`config.mk`:
```
export PLATFORM = asap7
export DESIGN_NAME = seq_gen_param_flat
export DESIGN_NICKNAME = d
export VERILOG_FILES = /design/src/rtl/seq_gen_pkg.sv /design/src/rtl/seq_gen_param_if.sv /design/src/rtl/seq_gen_param_dp.sv /design/src/rtl/seq_gen_param.sv /design/src/flat_wrapper.sv
export SDC_FILE = /design/constraint.sdc
export NUM_CORES = 1
export LEC_CHECK = 0
export ABC_AREA = 1
export BUFFER_PORTS_ARGS = -buffer_cell BUFx4_ASAP7_75t_R
export CORE_MARGIN = 1.5
export CORE_UTILIZATION = 30
export CORNER = TC
export CTS_CLUSTER_SIZE = 10
export DETAILED_ROUTE_END_ITERATION = 12
export GPL_TIMING_DRIVEN = 0
export PLACE_DENSITY = 0.49
export SKIP_CTS_REPAIR_TIMING = 1
export SKIP_LAST_GASP = 1
export SLEW_MARGIN = 20
export SYNTH_ARGS = -nofsm -noshare
export SYNTH_HDL_FRONTEND = slang
export SYNTH_SLANG_ARGS = --single-unit
```
`constraint.sdc`:
```
# times in ps, capacitances in fF
create_clock -name clk -period 1100 [get_ports clk]
set_input_delay 0 -clock clk [delete_from_list [all_inputs] [get_ports clk]]
set_output_delay 0 -clock clk [all_outputs]
set_load 2 [all_outputs]
```
`src/rtl/seq_gen_pkg.sv`:
```
// Shared types for the parametrised sequence generator: recurrence modes,
// controller states and datapath control encodings.
package seq_gen_pkg;

  typedef enum logic [1:0] {
    FIB   = 2'b00,
    ARITH = 2'b01,
    SHIFT = 2'b10,
    SUB   = 2'b11
  } seq_mode_t;

  typedef enum logic [1:0] {
    IDLE = 2'b00,
    RUN  = 2'b01,
    DONE = 2'b10
  } seq_state_t;

  typedef enum logic [1:0] {
    AS_HOLD = 2'b00,
    AS_ADD  = 2'b01,
    AS_SUB  = 2'b10
  } as_ctl_t;

  typedef enum logic {
    SH_NONE = 1'b0,
    SH_LEFT = 1'b1
  } shift_ctl_t;

endpackage

```
`src/rtl/seq_gen_param_if.sv`:
```
// Request/term bus of the sequence generator; master drives requests and
// stall, slave (the generator) returns terms and status.
interface seq_gen_param_if #(
  parameter int WIDTH = 16,
  parameter int CNT_W = 8
) ();
  import seq_gen_pkg::*;

  logic             start;
  seq_mode_t        mode;
  logic [WIDTH-1:0] seed0;
  logic [WIDTH-1:0] seed1;
  logic [CNT_W-1:0] n_terms;
  logic             stall;
  logic [WIDTH-1:0] seq_out;
  logic             valid;
  logic             busy;
  logic             done;
  logic             ovf;

  modport master (
    output start, mode, seed0, seed1, n_terms, stall,
    input  seq_out, valid, busy, done, ovf
  );

  modport slave (
    input  start, mode, seed0, seed1, n_terms, stall,
    output seq_out, valid, busy, done, ovf
  );
endinterface

```
`src/rtl/seq_gen_param_dp.sv`:
```
// Datapath: R0/R1 registers, adder/subtractor with carry/borrow and a
// left shifter; reports the wrap event of the update being applied.
module seq_gen_param_dp
  import seq_gen_pkg::*;
#(
  parameter int WIDTH = 16
) (
  input  logic             clk,
  input  logic             reset,
  input  logic             load_seed,
  input  logic [WIDTH-1:0] seed0,
  input  logic [WIDTH-1:0] seed1,
  input  as_ctl_t          as_ctl,
  input  shift_ctl_t       shift_ctl,
  input  logic             r0_ld,
  input  logic             r1_ld,
  input  logic             r1_src,
  output logic [WIDTH-1:0] r0,
  output logic             ovf_evt
);

  logic [WIDTH-1:0] r0_r;
  logic [WIDTH-1:0] r1_r;
  logic             r1_wrap_r;
  logic [WIDTH:0]   sum_s;
  logic [WIDTH:0]   diff_s;
  logic [WIDTH-1:0] alu_s;
  logic             alu_c_s;
  logic [WIDTH-1:0] r0_nxt_s;

  assign sum_s  = {1'b0, r0_r} + {1'b0, r1_r};
  assign diff_s = {1'b0, r0_r} - {1'b0, r1_r};
  assign r0     = r0_r;

  // Adder/subtractor result and its carry or borrow.
  always_comb begin
    alu_s   = r0_r;
    alu_c_s = 1'b0;
    case (as_ctl)
      AS_ADD: begin
        alu_s   = sum_s[WIDTH-1:0];
        alu_c_s = sum_s[WIDTH];
      end
      AS_SUB: begin
        alu_s   = diff_s[WIDTH-1:0];
        alu_c_s = diff_s[WIDTH];
      end
      default: begin
        alu_s   = r0_r;
        alu_c_s = 1'b0;
      end
    endcase
  end

  // R0 source select. In the chained (Fibonacci) form the sum lands in R1
  // first, so the wrap is reported when that value moves into R0.
  always_comb begin
    r0_nxt_s = r0_r;
    ovf_evt  = 1'b0;
    if (shift_ctl == SH_LEFT) begin
      r0_nxt_s = {r0_r[WIDTH-2:0], 1'b0};
      ovf_evt  = r0_r[WIDTH-1];
    end else if (r1_src) begin
      r0_nxt_s = r1_r;
      ovf_evt  = r1_wrap_r;
    end else begin
      r0_nxt_s = alu_s;
      ovf_evt  = alu_c_s;
    end
  end

  // Operand registers plus the pending-wrap marker for R1.
  always_ff @(posedge clk or posedge reset) begin
    if (reset) begin
      r0_r      <= {WIDTH{1'b0}};
      r1_r      <= {WIDTH{1'b0}};
      r1_wrap_r <= 1'b0;
    end else if (load_seed) begin
      r0_r      <= seed0;
      r1_r      <= seed1;
      r1_wrap_r <= 1'b0;
    end else begin
      if (r0_ld) begin
        r0_r <= r0_nxt_s;
      end
      if (r1_ld) begin
        r1_r      <= alu_s;
        r1_wrap_r <= alu_c_s;
      end
    end
  end

endmodule

```
`src/rtl/seq_gen_param.sv`:
```
// Top of the sequence generator: controller FSM, term counter and sticky
// overflow flag around the R0/R1 datapath.
module seq_gen_param
  import seq_gen_pkg::*;
#(
  parameter int WIDTH = 16,
  parameter int CNT_W = 8
) (
  input  logic            clk,
  input  logic            reset,
  seq_gen_param_if.slave  bus
);

  localparam logic [CNT_W-1:0] CNT_ONE  = CNT_W'(1);
  localparam logic [CNT_W-1:0] CNT_ZERO = {CNT_W{1'b0}};

  seq_state_t       state_r, state_nxt_s;
  seq_mode_t        mode_r;
  logic [CNT_W-1:0] cnt_r;
  logic             ovf_r;
  logic             advance_s;
  logic             load_seed_s;
  as_ctl_t          as_ctl_s;
  shift_ctl_t       shift_ctl_s;
  logic             r0_ld_s;
  logic             r1_ld_s;
  logic             r1_src_s;
  logic [WIDTH-1:0] r0_s;
  logic             ovf_evt_s;

  seq_gen_param_dp #(.WIDTH(WIDTH)) u_dp (
    .clk       (clk),
    .reset     (reset),
    .load_seed (load_seed_s),
    .seed0     (bus.seed0),
    .seed1     (bus.seed1),
    .as_ctl    (as_ctl_s),
    .shift_ctl (shift_ctl_s),
    .r0_ld     (r0_ld_s),
    .r1_ld     (r1_ld_s),
    .r1_src    (r1_src_s),
    .r0        (r0_s),
    .ovf_evt   (ovf_evt_s)
  );

  // Next-state and datapath control decode.
  always_comb begin
    state_nxt_s = state_r;
    load_seed_s = 1'b0;
    advance_s   = 1'b0;
    as_ctl_s    = AS_HOLD;
    shift_ctl_s = SH_NONE;
    r0_ld_s     = 1'b0;
    r1_ld_s     = 1'b0;
    r1_src_s    = 1'b0;
    case (state_r)
      IDLE: begin
        if (bus.start) begin
          load_seed_s = 1'b1;
          state_nxt_s = (bus.n_terms == CNT_ZERO) ? DONE : RUN;
        end else begin
          state_nxt_s = IDLE;
        end
      end
      RUN: begin
        if (!bus.stall) begin
          advance_s = 1'b1;
          r0_ld_s   = 1'b1;
          case (mode_r)
            FIB: begin
              as_ctl_s = AS_ADD;
              r1_ld_s  = 1'b1;
              r1_src_s = 1'b1;
            end
            ARITH:   as_ctl_s    = AS_ADD;
            SHIFT:   shift_ctl_s = SH_LEFT;
            SUB:     as_ctl_s    = AS_SUB;
            default: as_ctl_s    = AS_HOLD;
          endcase
          state_nxt_s = (cnt_r == CNT_ONE) ? DONE : RUN;
        end else begin
          state_nxt_s = RUN;
        end
      end
      DONE:    state_nxt_s = IDLE;
      default: state_nxt_s = IDLE;
    endcase
  end

  // Controller state, latched mode, term counter and sticky overflow.
  always_ff @(posedge clk or posedge reset) begin
    if (reset) begin
      state_r <= IDLE;
      mode_r  <= FIB;
      cnt_r   <= CNT_ZERO;
      ovf_r   <= 1'b0;
    end else begin
      state_r <= state_nxt_s;
      if (load_seed_s) begin
        mode_r <= bus.mode;
        cnt_r  <= bus.n_terms;
        ovf_r  <= 1'b0;
      end else if (advance_s) begin
        cnt_r <= cnt_r - CNT_ONE;
        ovf_r <= ovf_r | ovf_evt_s;
      end
    end
  end

  assign bus.seq_out = r0_s;
  assign bus.valid   = (state_r == RUN);
  assign bus.busy    = (state_r != IDLE);
  assign bus.done    = (state_r == DONE);
  assign bus.ovf     = ovf_r;

endmodule

```
`src/flat_wrapper.sv`:
```
// flat-port wrapper written by rule: the top's interface ports become plain ports
module seq_gen_param_flat import seq_gen_pkg::*;
#(
  parameter int WIDTH = 16,
  parameter int CNT_W = 8
)
  (clk, reset, bus_start, bus_mode, bus_seed0, bus_seed1, bus_n_terms, bus_stall, bus_seq_out, bus_valid, bus_busy, bus_done, bus_ovf);
  seq_gen_param_if #(.WIDTH(WIDTH), .CNT_W(CNT_W)) bus_i ();
  input  logic clk;
  input  logic reset;
  input wire logic [$bits(bus_i.start)-1:0] bus_start;
  input wire logic [$bits(bus_i.mode)-1:0] bus_mode;
  input wire logic [$bits(bus_i.seed0)-1:0] bus_seed0;
  input wire logic [$bits(bus_i.seed1)-1:0] bus_seed1;
  input wire logic [$bits(bus_i.n_terms)-1:0] bus_n_terms;
  input wire logic [$bits(bus_i.stall)-1:0] bus_stall;
  output wire logic [$bits(bus_i.seq_out)-1:0] bus_seq_out;
  output wire logic [$bits(bus_i.valid)-1:0] bus_valid;
  output wire logic [$bits(bus_i.busy)-1:0] bus_busy;
  output wire logic [$bits(bus_i.done)-1:0] bus_done;
  output wire logic [$bits(bus_i.ovf)-1:0] bus_ovf;
  assign bus_i.start = bus_start;
  assign bus_i.mode = bus_mode;
  assign bus_i.seed0 = bus_seed0;
  assign bus_i.seed1 = bus_seed1;
  assign bus_i.n_terms = bus_n_terms;
  assign bus_i.stall = bus_stall;
  assign bus_seq_out = bus_i.seq_out;
  assign bus_valid = bus_i.valid;
  assign bus_busy = bus_i.busy;
  assign bus_done = bus_i.done;
  assign bus_ovf = bus_i.ovf;
  seq_gen_param #(.WIDTH(WIDTH), .CNT_W(CNT_W)) u_core (.clk(clk), .reset(reset), .bus(bus_i));
endmodule
```
==> metrics, run 1 <==
# H-tree levels=2; length of routed wiring on M2=1060 um; RSZ-0062 raised after global routing=false; last weighted congestion value of the routability-driven placer=0.549; number of nets with antenna violations after routing=0; DRC violations left=0; Ys Warns=1; drt total wl=2380 um; number of clock buffers inserted by TritonCTS=5; area fraction in compound gates after synthesis=34.5%; maximum achievable frequency=2430 MHz; All-Layer GR Usage=7.60%; sequential cell area fraction in the yosys report=22.1%; combinational family with the most area after synthesis=compound AO/OA/AOI/OAI gates; antenna diode instance count=0; die extent in y=19.2 um; number of distinct library cell variants in the gate-level netlist after synthesis=40; simple-gate share of the synthesized area=24.9%; Worst setup SP type=flop; Hold Vio Cnt, Final=0; number of setup violations in the final report=0; cell area power density=7570 nW/um^2; worst-case vdd ir drop=0.00168 V; number of max-cap violations=0; clock tree root driver cell=BUFx4; Clock Skews=5.05 ps; post-synthesis async set-or-reset flop share=100%; vias in the first global route=5770; minimum hold slack=8.74 ps; per-cell routed wire length=2.32 um; initial DRC count=129; number of cells on the worst reg-to-reg path=12; first-pass GRT wire length=3410 um; later-pin clock latency in the skew report=63 ps; kind of critical path=reg -> reg; CP Max Fanout=5; post-synthesis to final-layout area growth=27.4%; setup_tns=0 ps; most common flop cell mapped by yosys=DFFASRHQNx1; M4 WL post-DR=124 um; max-slew violations=0; estimated wirelength of the detail-placed design=1820 um; xor and xnor fraction of the mapped netlist area=7.10%; fin nets=951; Final Critical Period=412 ps; P_leak=0.0733 uW; relative slew slack=66.2%; row cnt=59; transition time at the pin with the least slew margin=108 ps; synthesis-stage register bit count=46; M3 routed wirelength=1150 um; arithmetic-cell share of the synthesized area counting full adders, half adders and majority gates=1.18%; Post-Synthesis Cell Area=79.0 um^2; CTS sink count=46; die footprint=370 um^2; maximum buffer depth of the clock tree=2; worst min-delay path class=in -> reg; floorplan core area=258 um^2; vias after detailed routing=6786; clock-pin transition on the worst setup and hold timing paths=33 ps; synthesized instance count=673; average cell area after synthesis=0.117 um^2; count of pins on the block boundary=66; fin crit share=37.4%; post-detailed-route via-to-cell ratio=6.64; hold-critical path depth=5; Port Buf Inserts=65; Required @ worst endpoint=1144 ps; initial core utilization=30.6%; kind of capture point of the worst setup path=flop; DIE WIDTH=19.2 um; TritonCTS clock tree=built; remaining global-route overflow=0; status=finished, final reports clean; fraction of layout cells with a size suffix above 1=34.7%; CP arrival=456 ps; number of detailed-route iterations in the first pass=4; maximum number of pins on one net before global-route repair=22
sequential cells by signal, summed over array words and instances (netlist names):
register               count
u_core.u_dp.r0            16
u_core.u_dp.r1_r          16
u_core.cnt_r               8
u_core.mode_r              2
u_core.state_r             2
u_core.bus.ovf             1
u_core.u_dp.r1_wrap_r      1
final timing paths:
path / startpoint / to / slack (ps)
min reg2reg: u_core.u_dp.r1_wrap_r / u_core.u_dp.r1_wrap_r / 56
min in group asynchronous: reset / u_core.cnt_r[5] / 14
max: u_core.u_dp.r1_r[1] / u_core.u_dp.r1_r[14] / 688
max in group asynchronous: reset / u_core.u_dp.r1_r[13] / 1049
min: bus_mode[1] / u_core.mode_r[1] / 9
max reg2reg: u_core.u_dp.r1_r[1] / u_core.u_dp.r1_r[14] / 688
cell type report:
| class | count | area (um^2) |
|---|---|---|
| fill | 1477 | 157 |
| tie | 46 | 2.01 |
| clock buffer | 5 | 0.510 |
| timing repair buffer | 178 | 15.2 |
| tap | 118 | 3.44 |
| clock inverter | 3 | 0.496 |
| buffer | 32 | 3.15 |
| sequential | 46 | 17.4 |
| inverter | 108 | 4.88 |
| multi-input combinational | 486 | 53.5 |
where the power goes:
part / total, uW / switching [uW] / internal (uW)
Combinational: 625 / 373 / 252
Clock: 30.3 / 20.4 / 9.91
Sequential: 107 / 24.8 / 81.8
Total: 762 / 418 / 344
through the flow:
stage | setup WS (ps) | area [um^2] | std cells | utilization (%) | power, uW
2_1_floorplan | 729 | 81.0 | 718 | - | 626
3_3_place_gp | 695 | 91.1 | 901 | 35.3 | 716
3_5_place_dp | 694 | 91.5 | 903 | 35.5 | 717
4_1_cts | 690 | 92.6 | 911 | 35.9 | 748
5_1_grt | 673 | 101 | 1022 | 39.0 | 798
6_report | 688 | 101 | 1022 | 39.0 | 762
metal layers:
metal	up-vias	GRT usage, %	part of all wire [%]
M1	2640	-	-
M2	3859	18.8	45
M3	250	14.9	48
M4	37	1.91	5.2
M5	0	1.22	2.0
M6	0	0	0
M7	-	0	0
layout by cell type (no fill, tap or decap), types with 2 or more instances in the layout:
cell / n
FAx1: 2
OR2x2: 4
TIEHIx1: 46
BUFx3: 11
AOI221x1: 4
AO22x1: 11
NAND2x1: 74
NAND2x2: 4
DFFASRHQNx1: 46
BUFx6f: 5
BUFx2: 123
AOI21x1: 69
NOR2x1: 71
INVx2: 9
NOR3x1: 3
BUFx4f: 2
INVx1: 98
AOI22x1: 7
BUFx4: 70
INVx4: 2
NAND3x1: 4
MAJx2: 4
OA211x2: 2
XNOR2x2: 10
OR3x1: 4
OA21x2: 10
AND2x4: 2
AO221x1: 18
OAI21x1: 73
AND3x1: 18
AO32x1: 6
NOR2x2: 2
AND2x2: 23
AO21x1: 31
BUFx8: 2
XOR2x2: 25
critical path, stage by stage (launching register included):
cell	delay (ps)
DFFASRHQNx1	77
INVx1	41
FAx1	46
INVx1	22
MAJx2	33
OAI21x1	28
AOI21x1	19
INVx1	29
NAND2x2	17
AO21x1	25
AOI21x1	19
NOR2x1	20
OAI21x1	14
synthesized netlist by cell type, types with 5 or more instances:
master | instances | area, um^2
DFFASRHQNx1 | 46 | 17.4
AO22x1 | 11 | 1.44
AO21x1 | 31 | 2.71
BUFx3 | 11 | 0.962
OA21x2 | 10 | 1.02
NAND2x1 | 74 | 6.47
NOR2x1 | 71 | 6.21
AO221x1 | 18 | 2.62
AOI21x1 | 69 | 8.05
AOI22x1 | 7 | 1.02
XOR2x2 | 25 | 4.01
OAI21x1 | 73 | 8.51
INVx1 | 99 | 4.33
XNOR2x2 | 10 | 1.60
AND3x1 | 18 | 1.57
BUFx2 | 12 | 0.875
BUFx6f | 5 | 0.729
AO32x1 | 6 | 0.700
INVx2 | 8 | 0.467
AND2x2 | 23 | 2.01
logic make-up (layout without fill, tap and decap cells):
logic type | Yosys count | count (layout)
other | 1 | 46
DFF | 46 | 46
and+or+nand+nor | 213 | 213
AOI/OAI and AO/OA | 232 | 232
adders and majority gates | 6 | 6
xor gates and xnor gates | 35 | 35
buffers and inverters | 140 | 326
Note: power is estimated with default switching activity, not from simulation.
==> run 2: changes to the inputs <==
--- a/config.mk
+++ b/config.mk
@@ -13,7 +13,7 @@
 export CTS_CLUSTER_SIZE = 10
 export DETAILED_ROUTE_END_ITERATION = 12
 export GPL_TIMING_DRIVEN = 0
-export PLACE_DENSITY = 0.49
+export PLACE_DENSITY = 0.51
 export SKIP_CTS_REPAIR_TIMING = 1
 export SKIP_LAST_GASP = 1
 export SLEW_MARGIN = 20
==> constraint.sdc (replaced) <==
# times in ps, capacitances in fF
create_clock -name clk -period 350 [get_ports clk]
set_input_delay 0 -clock clk [delete_from_list [all_inputs] [get_ports clk]]
set_output_delay 0 -clock clk [all_outputs]
set_load 2 [all_outputs]
==> metrics, run 2 (same netlist as run 1, synthesis figures left out) <==
status=finished, violations left; failing checks=setup timing; later-pin clock latency in the skew report=63 ps (about the same); fin nets=979 (+2.9%); post-detailed-route via-to-cell ratio=6.55 (-1.4%); P_leak=0.0776 uW (+5.9%); Cell Count, Final, Fillers Out=1050 (+2.7%); maximum buffer depth of the clock tree=2 (unchanged); kind of critical path=reg -> reg; number of detailed-route iterations in the first pass=4 (unchanged); vias in the first global route=5700 (-1.2%); Port Buf Inserts=65 (unchanged); estimated wirelength of the detail-placed design=1800 um (-1.0%); All-Layer GR Usage=7.48% (-0.12 points); setup_tns=-131 ps (-131 ps); maximum number of pins on one net before global-route repair=24 (+9.1%); drt total wl=2360 um (-0.76%); DRC violations left=0 (unchanged); combinational cell fraction of total power=83.0% (+1.0 points); number of clock buffers inserted by TritonCTS=5 (unchanged); Required @ worst endpoint=393 ps (-751 ps); Clk network pwr share=3.9% (about the same); remaining global-route overflow=0 (unchanged); initial DRC count=144 (+12%); Worst setup SP type=flop; final non-filler cell area=104 um^2 (+2.9%); TritonCTS clock tree=built; last weighted congestion value of the routability-driven placer=0.557 (+1.4%); leading cell type in the layout, fill and taps excluded=BUFx2; worst reg2reg path startpoint=u_core.u_dp.r0[0]; # H-tree levels=2 (unchanged); CP Max Fanout=4 (-1); worst min-delay path class=in -> reg; CTS sink count=46 (unchanged); filler instances=1477 (unchanged); HP Start=bus_n_terms[3]; clock tree root driver cell=BUFx4; floorplan core area=258 um^2 (unchanged); launch point of the worst path=u_core.u_dp.r0[0]; maximum achievable frequency=2700 MHz (+11%); Internal Pwr Total=1140 uW (+230%); dpl cells=903 (unchanged); worst-case vdd ir drop=0.00734 V (+340%); die extent in y=19.2 um (unchanged); CP arrival=414 ps (-42 ps); relative slew slack=66.9% (+0.71 points); number of nets with antenna violations after routing=0 (unchanged); sw frac=53.9% (-0.94 points); Hold Vio Cnt, Final=0 (unchanged); kind of capture point of the worst setup path=flop; post-synthesis to final-layout area growth=31.1%; row cnt=59 (unchanged); die footprint=370 um^2 (unchanged); number of max-cap violations=0 (unchanged); first-pass GRT wire length=3360 um (-1.4%); per-cell routed wire length=2.24 um (-3.4%); RSZ-0062 raised after global routing=true; number of setup violations in the final report=11 (+11); antenna diode instance count=0 (unchanged); clock-pin transition on the worst setup and hold timing paths=33 ps (about the same); cell area power density=23900 nW/um^2 (+220%); Sequential Power Share=13.2% (-0.8 points); Final Critical Period=371 ps (-40.9 ps); max-slew violations=0 (unchanged); fin crit share=106% (+69 points); initial core utilization=30.6% (unchanged); Clock Skews=4.15 ps (-0.899 ps); cell area reported after detailed placement=91.7 um^2 (+0.18%); DIE WIDTH=19.2 um (unchanged); switching pwr=1330 uW (+220%); worst path setup slack after routing=-21.0 ps (-709 ps); most frequent cells in the layout=BUFx2 (121), INVx1 (94), NAND2x1 (73), OAI21x1 (73); vias after detailed routing=6873 (+1.3%); count of pins on the block boundary=66 (unchanged); fraction of layout cells with a size suffix above 1=37.6% (+2.8 points); transition time at the pin with the least slew margin=106 ps (-2.28 ps)
-- run 2: cell count changes in the layout (fill, tap and decap cells not counted), moves of 2 or more --
| cell | previous run | this run |
|---|---|---|
| BUFx2 | 123 | 121 |
| BUFx6f | 5 | 7 |
| BUFx3 | 11 | 38 |
| INVx2 | 9 | 13 |
| AND3x2 | 0 | 2 |
| INVx1 | 98 | 94 |
| AND3x1 | 18 | 16 |
-- run 2: path summary, 6_finish.rpt --
kind,to,depth (start not counted),slack [ps]
worst max-delay path,u_core.u_dp.r1_r[14],13,-21
worst min-delay path,u_core.state_r[1],5,2
worst max register to register,u_core.u_dp.r1_r[14],13,-21
worst min register to register,u_core.u_dp.r1_wrap_r,1,56
max in group asynchronous,u_core.u_dp.r1_r[5],7,288
min in group asynchronous,u_core.u_dp.r0[14],6,9
-- run 2: power by group through the flow --
stage / Clock [uW] / Sequential (uW) / Combinational [uW]
2_1_floorplan: 0 / 332 / 1640
3_3_place_gp: 0 / 341 / 1910
3_5_place_dp: 0 / 341 / 1910
4_1_cts: 96.7 / 336 / 1910
5_1_grt: 103 / 330 / 2150
6_report: 95.3 / 326 / 2050
-- run 2: routing by layer --
metal | routed length [um] | global-route usage, %
M7 | 0 | 0
M6 | 0 | 0
M5 | 49 | 1.28
M4 | 128 | 1.60
M3 | 1150 | 14.8
M2 | 1030 | 18.6
-- run 2: cell type report --
| type | count | area (um^2) | area share [%] |
|---|---|---|---|
| plain buffers | 32 | 3.22 | 3.11 |
| well taps | 118 | 3.44 | 3.32 |
| clock buffers | 5 | 0.510 | 0.493 |
| repair buffers | 206 | 17.9 | 17.2 |
| tie cells | 46 | 2.01 | 1.94 |
| inverters | 108 | 4.96 | 4.78 |
| clock inverters | 3 | 0.496 | 0.478 |
| multi-input cells | 486 | 53.7 | 51.8 |
| flip-flops and latches | 46 | 17.4 | 16.8 |
-- run 2: through the flow --
stage	hold slack [ps]	utilization (%)	power (uW)	setup slack (ps)
final	2.42	40.1	2470	-21.0
after CTS	-58.7	35.9	2350	-35.7
after floorplan	5.34	-	1970	-7.88
after global routing	-0.367	40.1	2590	-31.7
after detailed placement	15.1	35.5	2250	-32.0
after global placement	31.5	35.3	2250	-30.4
-- run 2: critical path: stages, from the launching register on --
cell and delay [ps]:
DFFASRHQNx1 77, INVx2 20, NOR2x2 15, FAx1 29
INVx1 20, MAJx2 31, OAI21x1 26, AOI21x1 22
INVx2 19, NAND2x2 13, AO21x1 23, AOI21x1 19
NOR2x1 19, OAI21x1 14
==> run 3: changes to the inputs <==
--- a/config.mk
+++ b/config.mk
@@ -7,14 +7,14 @@
 export LEC_CHECK = 0
 export ABC_AREA = 1
 export BUFFER_PORTS_ARGS = -buffer_cell BUFx4_ASAP7_75t_R
+export CORE_ASPECT_RATIO = 1.4
 export CORE_MARGIN = 1.5
-export CORE_UTILIZATION = 30
+export CORE_UTILIZATION = 55
 export CORNER = TC
 export CTS_CLUSTER_SIZE = 10
 export DETAILED_ROUTE_END_ITERATION = 12
 export GPL_TIMING_DRIVEN = 0
-export PLACE_DENSITY = 0.51
-export SKIP_CTS_REPAIR_TIMING = 1
+export PLACE_DENSITY = 0.81
 export SKIP_LAST_GASP = 1
 export SLEW_MARGIN = 20
 export SYNTH_ARGS = -nofsm -noshare
==> metrics, run 3 (same netlist as run 1, synthesis figures left out) <==
CTS sink count=46 (unchanged); Final Critical Period=361 ps (-9.59 ps); failing checks=setup timing; Worst Setup Slack post-DPL=-35.3 ps (-3.30 ps); vias after detailed routing=7234 (+5.3%); initial DRC count=138 (-4.2%); antenna diode instance count=0 (unchanged); number of detailed-route iterations in the first pass=4 (unchanged); fin crit share=103% (-2.7 points); post-detailed-route via-to-cell ratio=7.00 (+7.0%); CP Max Fanout=4 (unchanged); switching pwr=1350 uW (+0.89%); CP arrival=404 ps (-10 ps); Port Buf Inserts=65 (unchanged); number of max-cap violations=0 (unchanged); number of clock buffers inserted by TritonCTS=5 (unchanged); vias in the first global route=6999 (+23%); die extent in y=17.2 um (-11%); count of pins on the block boundary=66 (unchanged); number of nets with antenna violations after routing=0 (unchanged); most frequent cells in the layout=BUFx2 (119), INVx1 (91), NAND2x1 (74); floorplan core area=142 um^2 (-45%); clock tree root driver cell=BUFx4; minimum hold slack=0.348 ps (-2.07 ps); per-cell routed wire length=2.15 um (-4.2%); maximum buffer depth of the clock tree=2 (unchanged); later-pin clock latency in the skew report=62 ps (about the same); kind of capture point of the worst setup path=flop; Sequential Power Share=13.0% (-0.2 points); cell area power density=24400 nW/um^2 (+2.1%); leading cell type in the layout, fill and taps excluded=BUFx2; worst min-delay path class=in -> reg; P_leak=0.0775 uW (-0.19%); RSZ-0062 raised after global routing=true; # H-tree levels=2 (unchanged); worst-case vdd ir drop=0.00906 V (+23%); max-slew violations=0 (unchanged); drt total wl=2220 um (-5.7%); worst path setup slack after routing=-11.4 ps (+9.59 ps); transition time at the pin with the least slew margin=78.6 ps (-27.4 ps); DIE WIDTH=13.1 um (-32%); first-pass GRT wire length=3440 um (+2.4%); Required @ worst endpoint=393 ps (about the same); Clock Skews=5.18 ps (+1.03 ps); All-Layer GR Usage=11.7% (+4.2 points); sw frac=53.7% (-0.26 points); Internal Pwr Total=1160 uW (+2.0%); maximum achievable frequency=2770 MHz (+2.7%); clock-pin transition on the worst setup and hold timing paths=33 ps (about the same); estimated wirelength of the detail-placed design=1640 um (-8.9%); Worst setup SP type=flop; kind of critical path=reg -> reg; Clk network pwr share=4.2% (+0.3 points); DRC violations left=0 (unchanged); last weighted congestion value of the routability-driven placer=0.655 (+18%); maximum number of pins on one net before global-route repair=26 (+8.3%); total area of multi-input combinational cells=53.6 um^2 (-0.16%); remaining global-route overflow=0 (unchanged); initial core utilization=55.7% (+25 points); setup_tns=-72.8 ps (+58.6 ps); status=finished, violations left; die footprint=226 um^2 (-39%); Reg area=17.4 um^2 (unchanged); Hold Vio Cnt, Final=0 (unchanged); post-synthesis to final-layout area growth=30.2%; combinational cell fraction of total power=82.7% (-0.3 points); fin nets=976 (-0.31%); fraction of layout cells with a size suffix above 1=37.4% (-0.20 points); number of setup violations in the final report=11 (unchanged); filler instances=707 (-52%); row cnt=52 (-12%); final core utilization=72.6% (+32 points); relative slew slack=75.4% (+8.6 points); TritonCTS clock tree=built
-- run 3: metrics by stage --
step	total power [uW]	cells	cell area (um^2)
after global routing	2590	1033	103
after global placement	2200	887	90.7
after CTS	2430	1018	101
after floorplan	1970	718	81.0
after detailed placement	2230	888	91.0
final	2510	1033	103
-- run 3: layout make-up --
class / count / share of cell area [%]
multi-input combinational: 486 / 52.1
timing repair buffer: 203 / 17.0
clock buffer: 6 / 0.694
tap: 104 / 2.95
sequential: 46 / 16.9
tie: 46 / 1.96
inverter: 108 / 4.85
clock inverter: 2 / 0.425
buffer: 32 / 3.07
-- run 3: critical path, stage by stage, from the launching register on --
cell and delay, ps:
DFFASRHQNx1 71, BUFx3 28, NOR2x2 14, FAx1 26, INVx1 21, NAND2x1 16
AOI21x1 29, AOI21x1 25, OAI21x1 24, XOR2x2 31, OAI21x1 18, NOR2x1 21
OAI21x1 14
-- run 3: metal layers --
layer / GRT usage, % / routed length [um] / vias to the layer above
M7: 0 / 0 / -
M6: 0 / 0 / 0
M5: 4.50 / 128 / 0
M4: 2.05 / 223 / 103
M3: 26.8 / 1210 / 566
M2: 22.7 / 663 / 3876
M1: - / - / 2689
-- run 3: path summary, 6_finish.rpt --
kind,from,end,slack [ps],depth (start not counted)
worst max-delay path,u_core.u_dp.r0[0],u_core.u_dp.r1_r[14],-11,12
min in group asynchronous,reset,u_core.u_dp.r0[11],6,5
worst min-delay path,bus_seed0[7],u_core.u_dp.r0[7],0.3,5
max in group asynchronous,reset,u_core.cnt_r[6],274,6
worst max register to register,u_core.u_dp.r0[0],u_core.u_dp.r1_r[14],-11,12
worst min register to register,u_core.u_dp.r1_wrap_r,u_core.u_dp.r1_wrap_r,57,1
-- run 3: repair_timing --
action | 4_1_cts | 5_1_grt
hold buffers | 106 | 2
setup buffers | 16 | 13
gates resized for setup | 2 | 5
endpoints found under the hold margin | 64 | 2
pin swaps | 18 | 13
setup endpoints to repair | 11 | 27
-- run 3: power groups by stage --
stage	registers, uW	logic (uW)	clock network [uW]
after detailed placement	341	1880	0
final	327	2080	106
after global routing	332	2150	110
after floorplan	332	1640	0
after global placement	339	1860	0
after CTS	330	2000	105
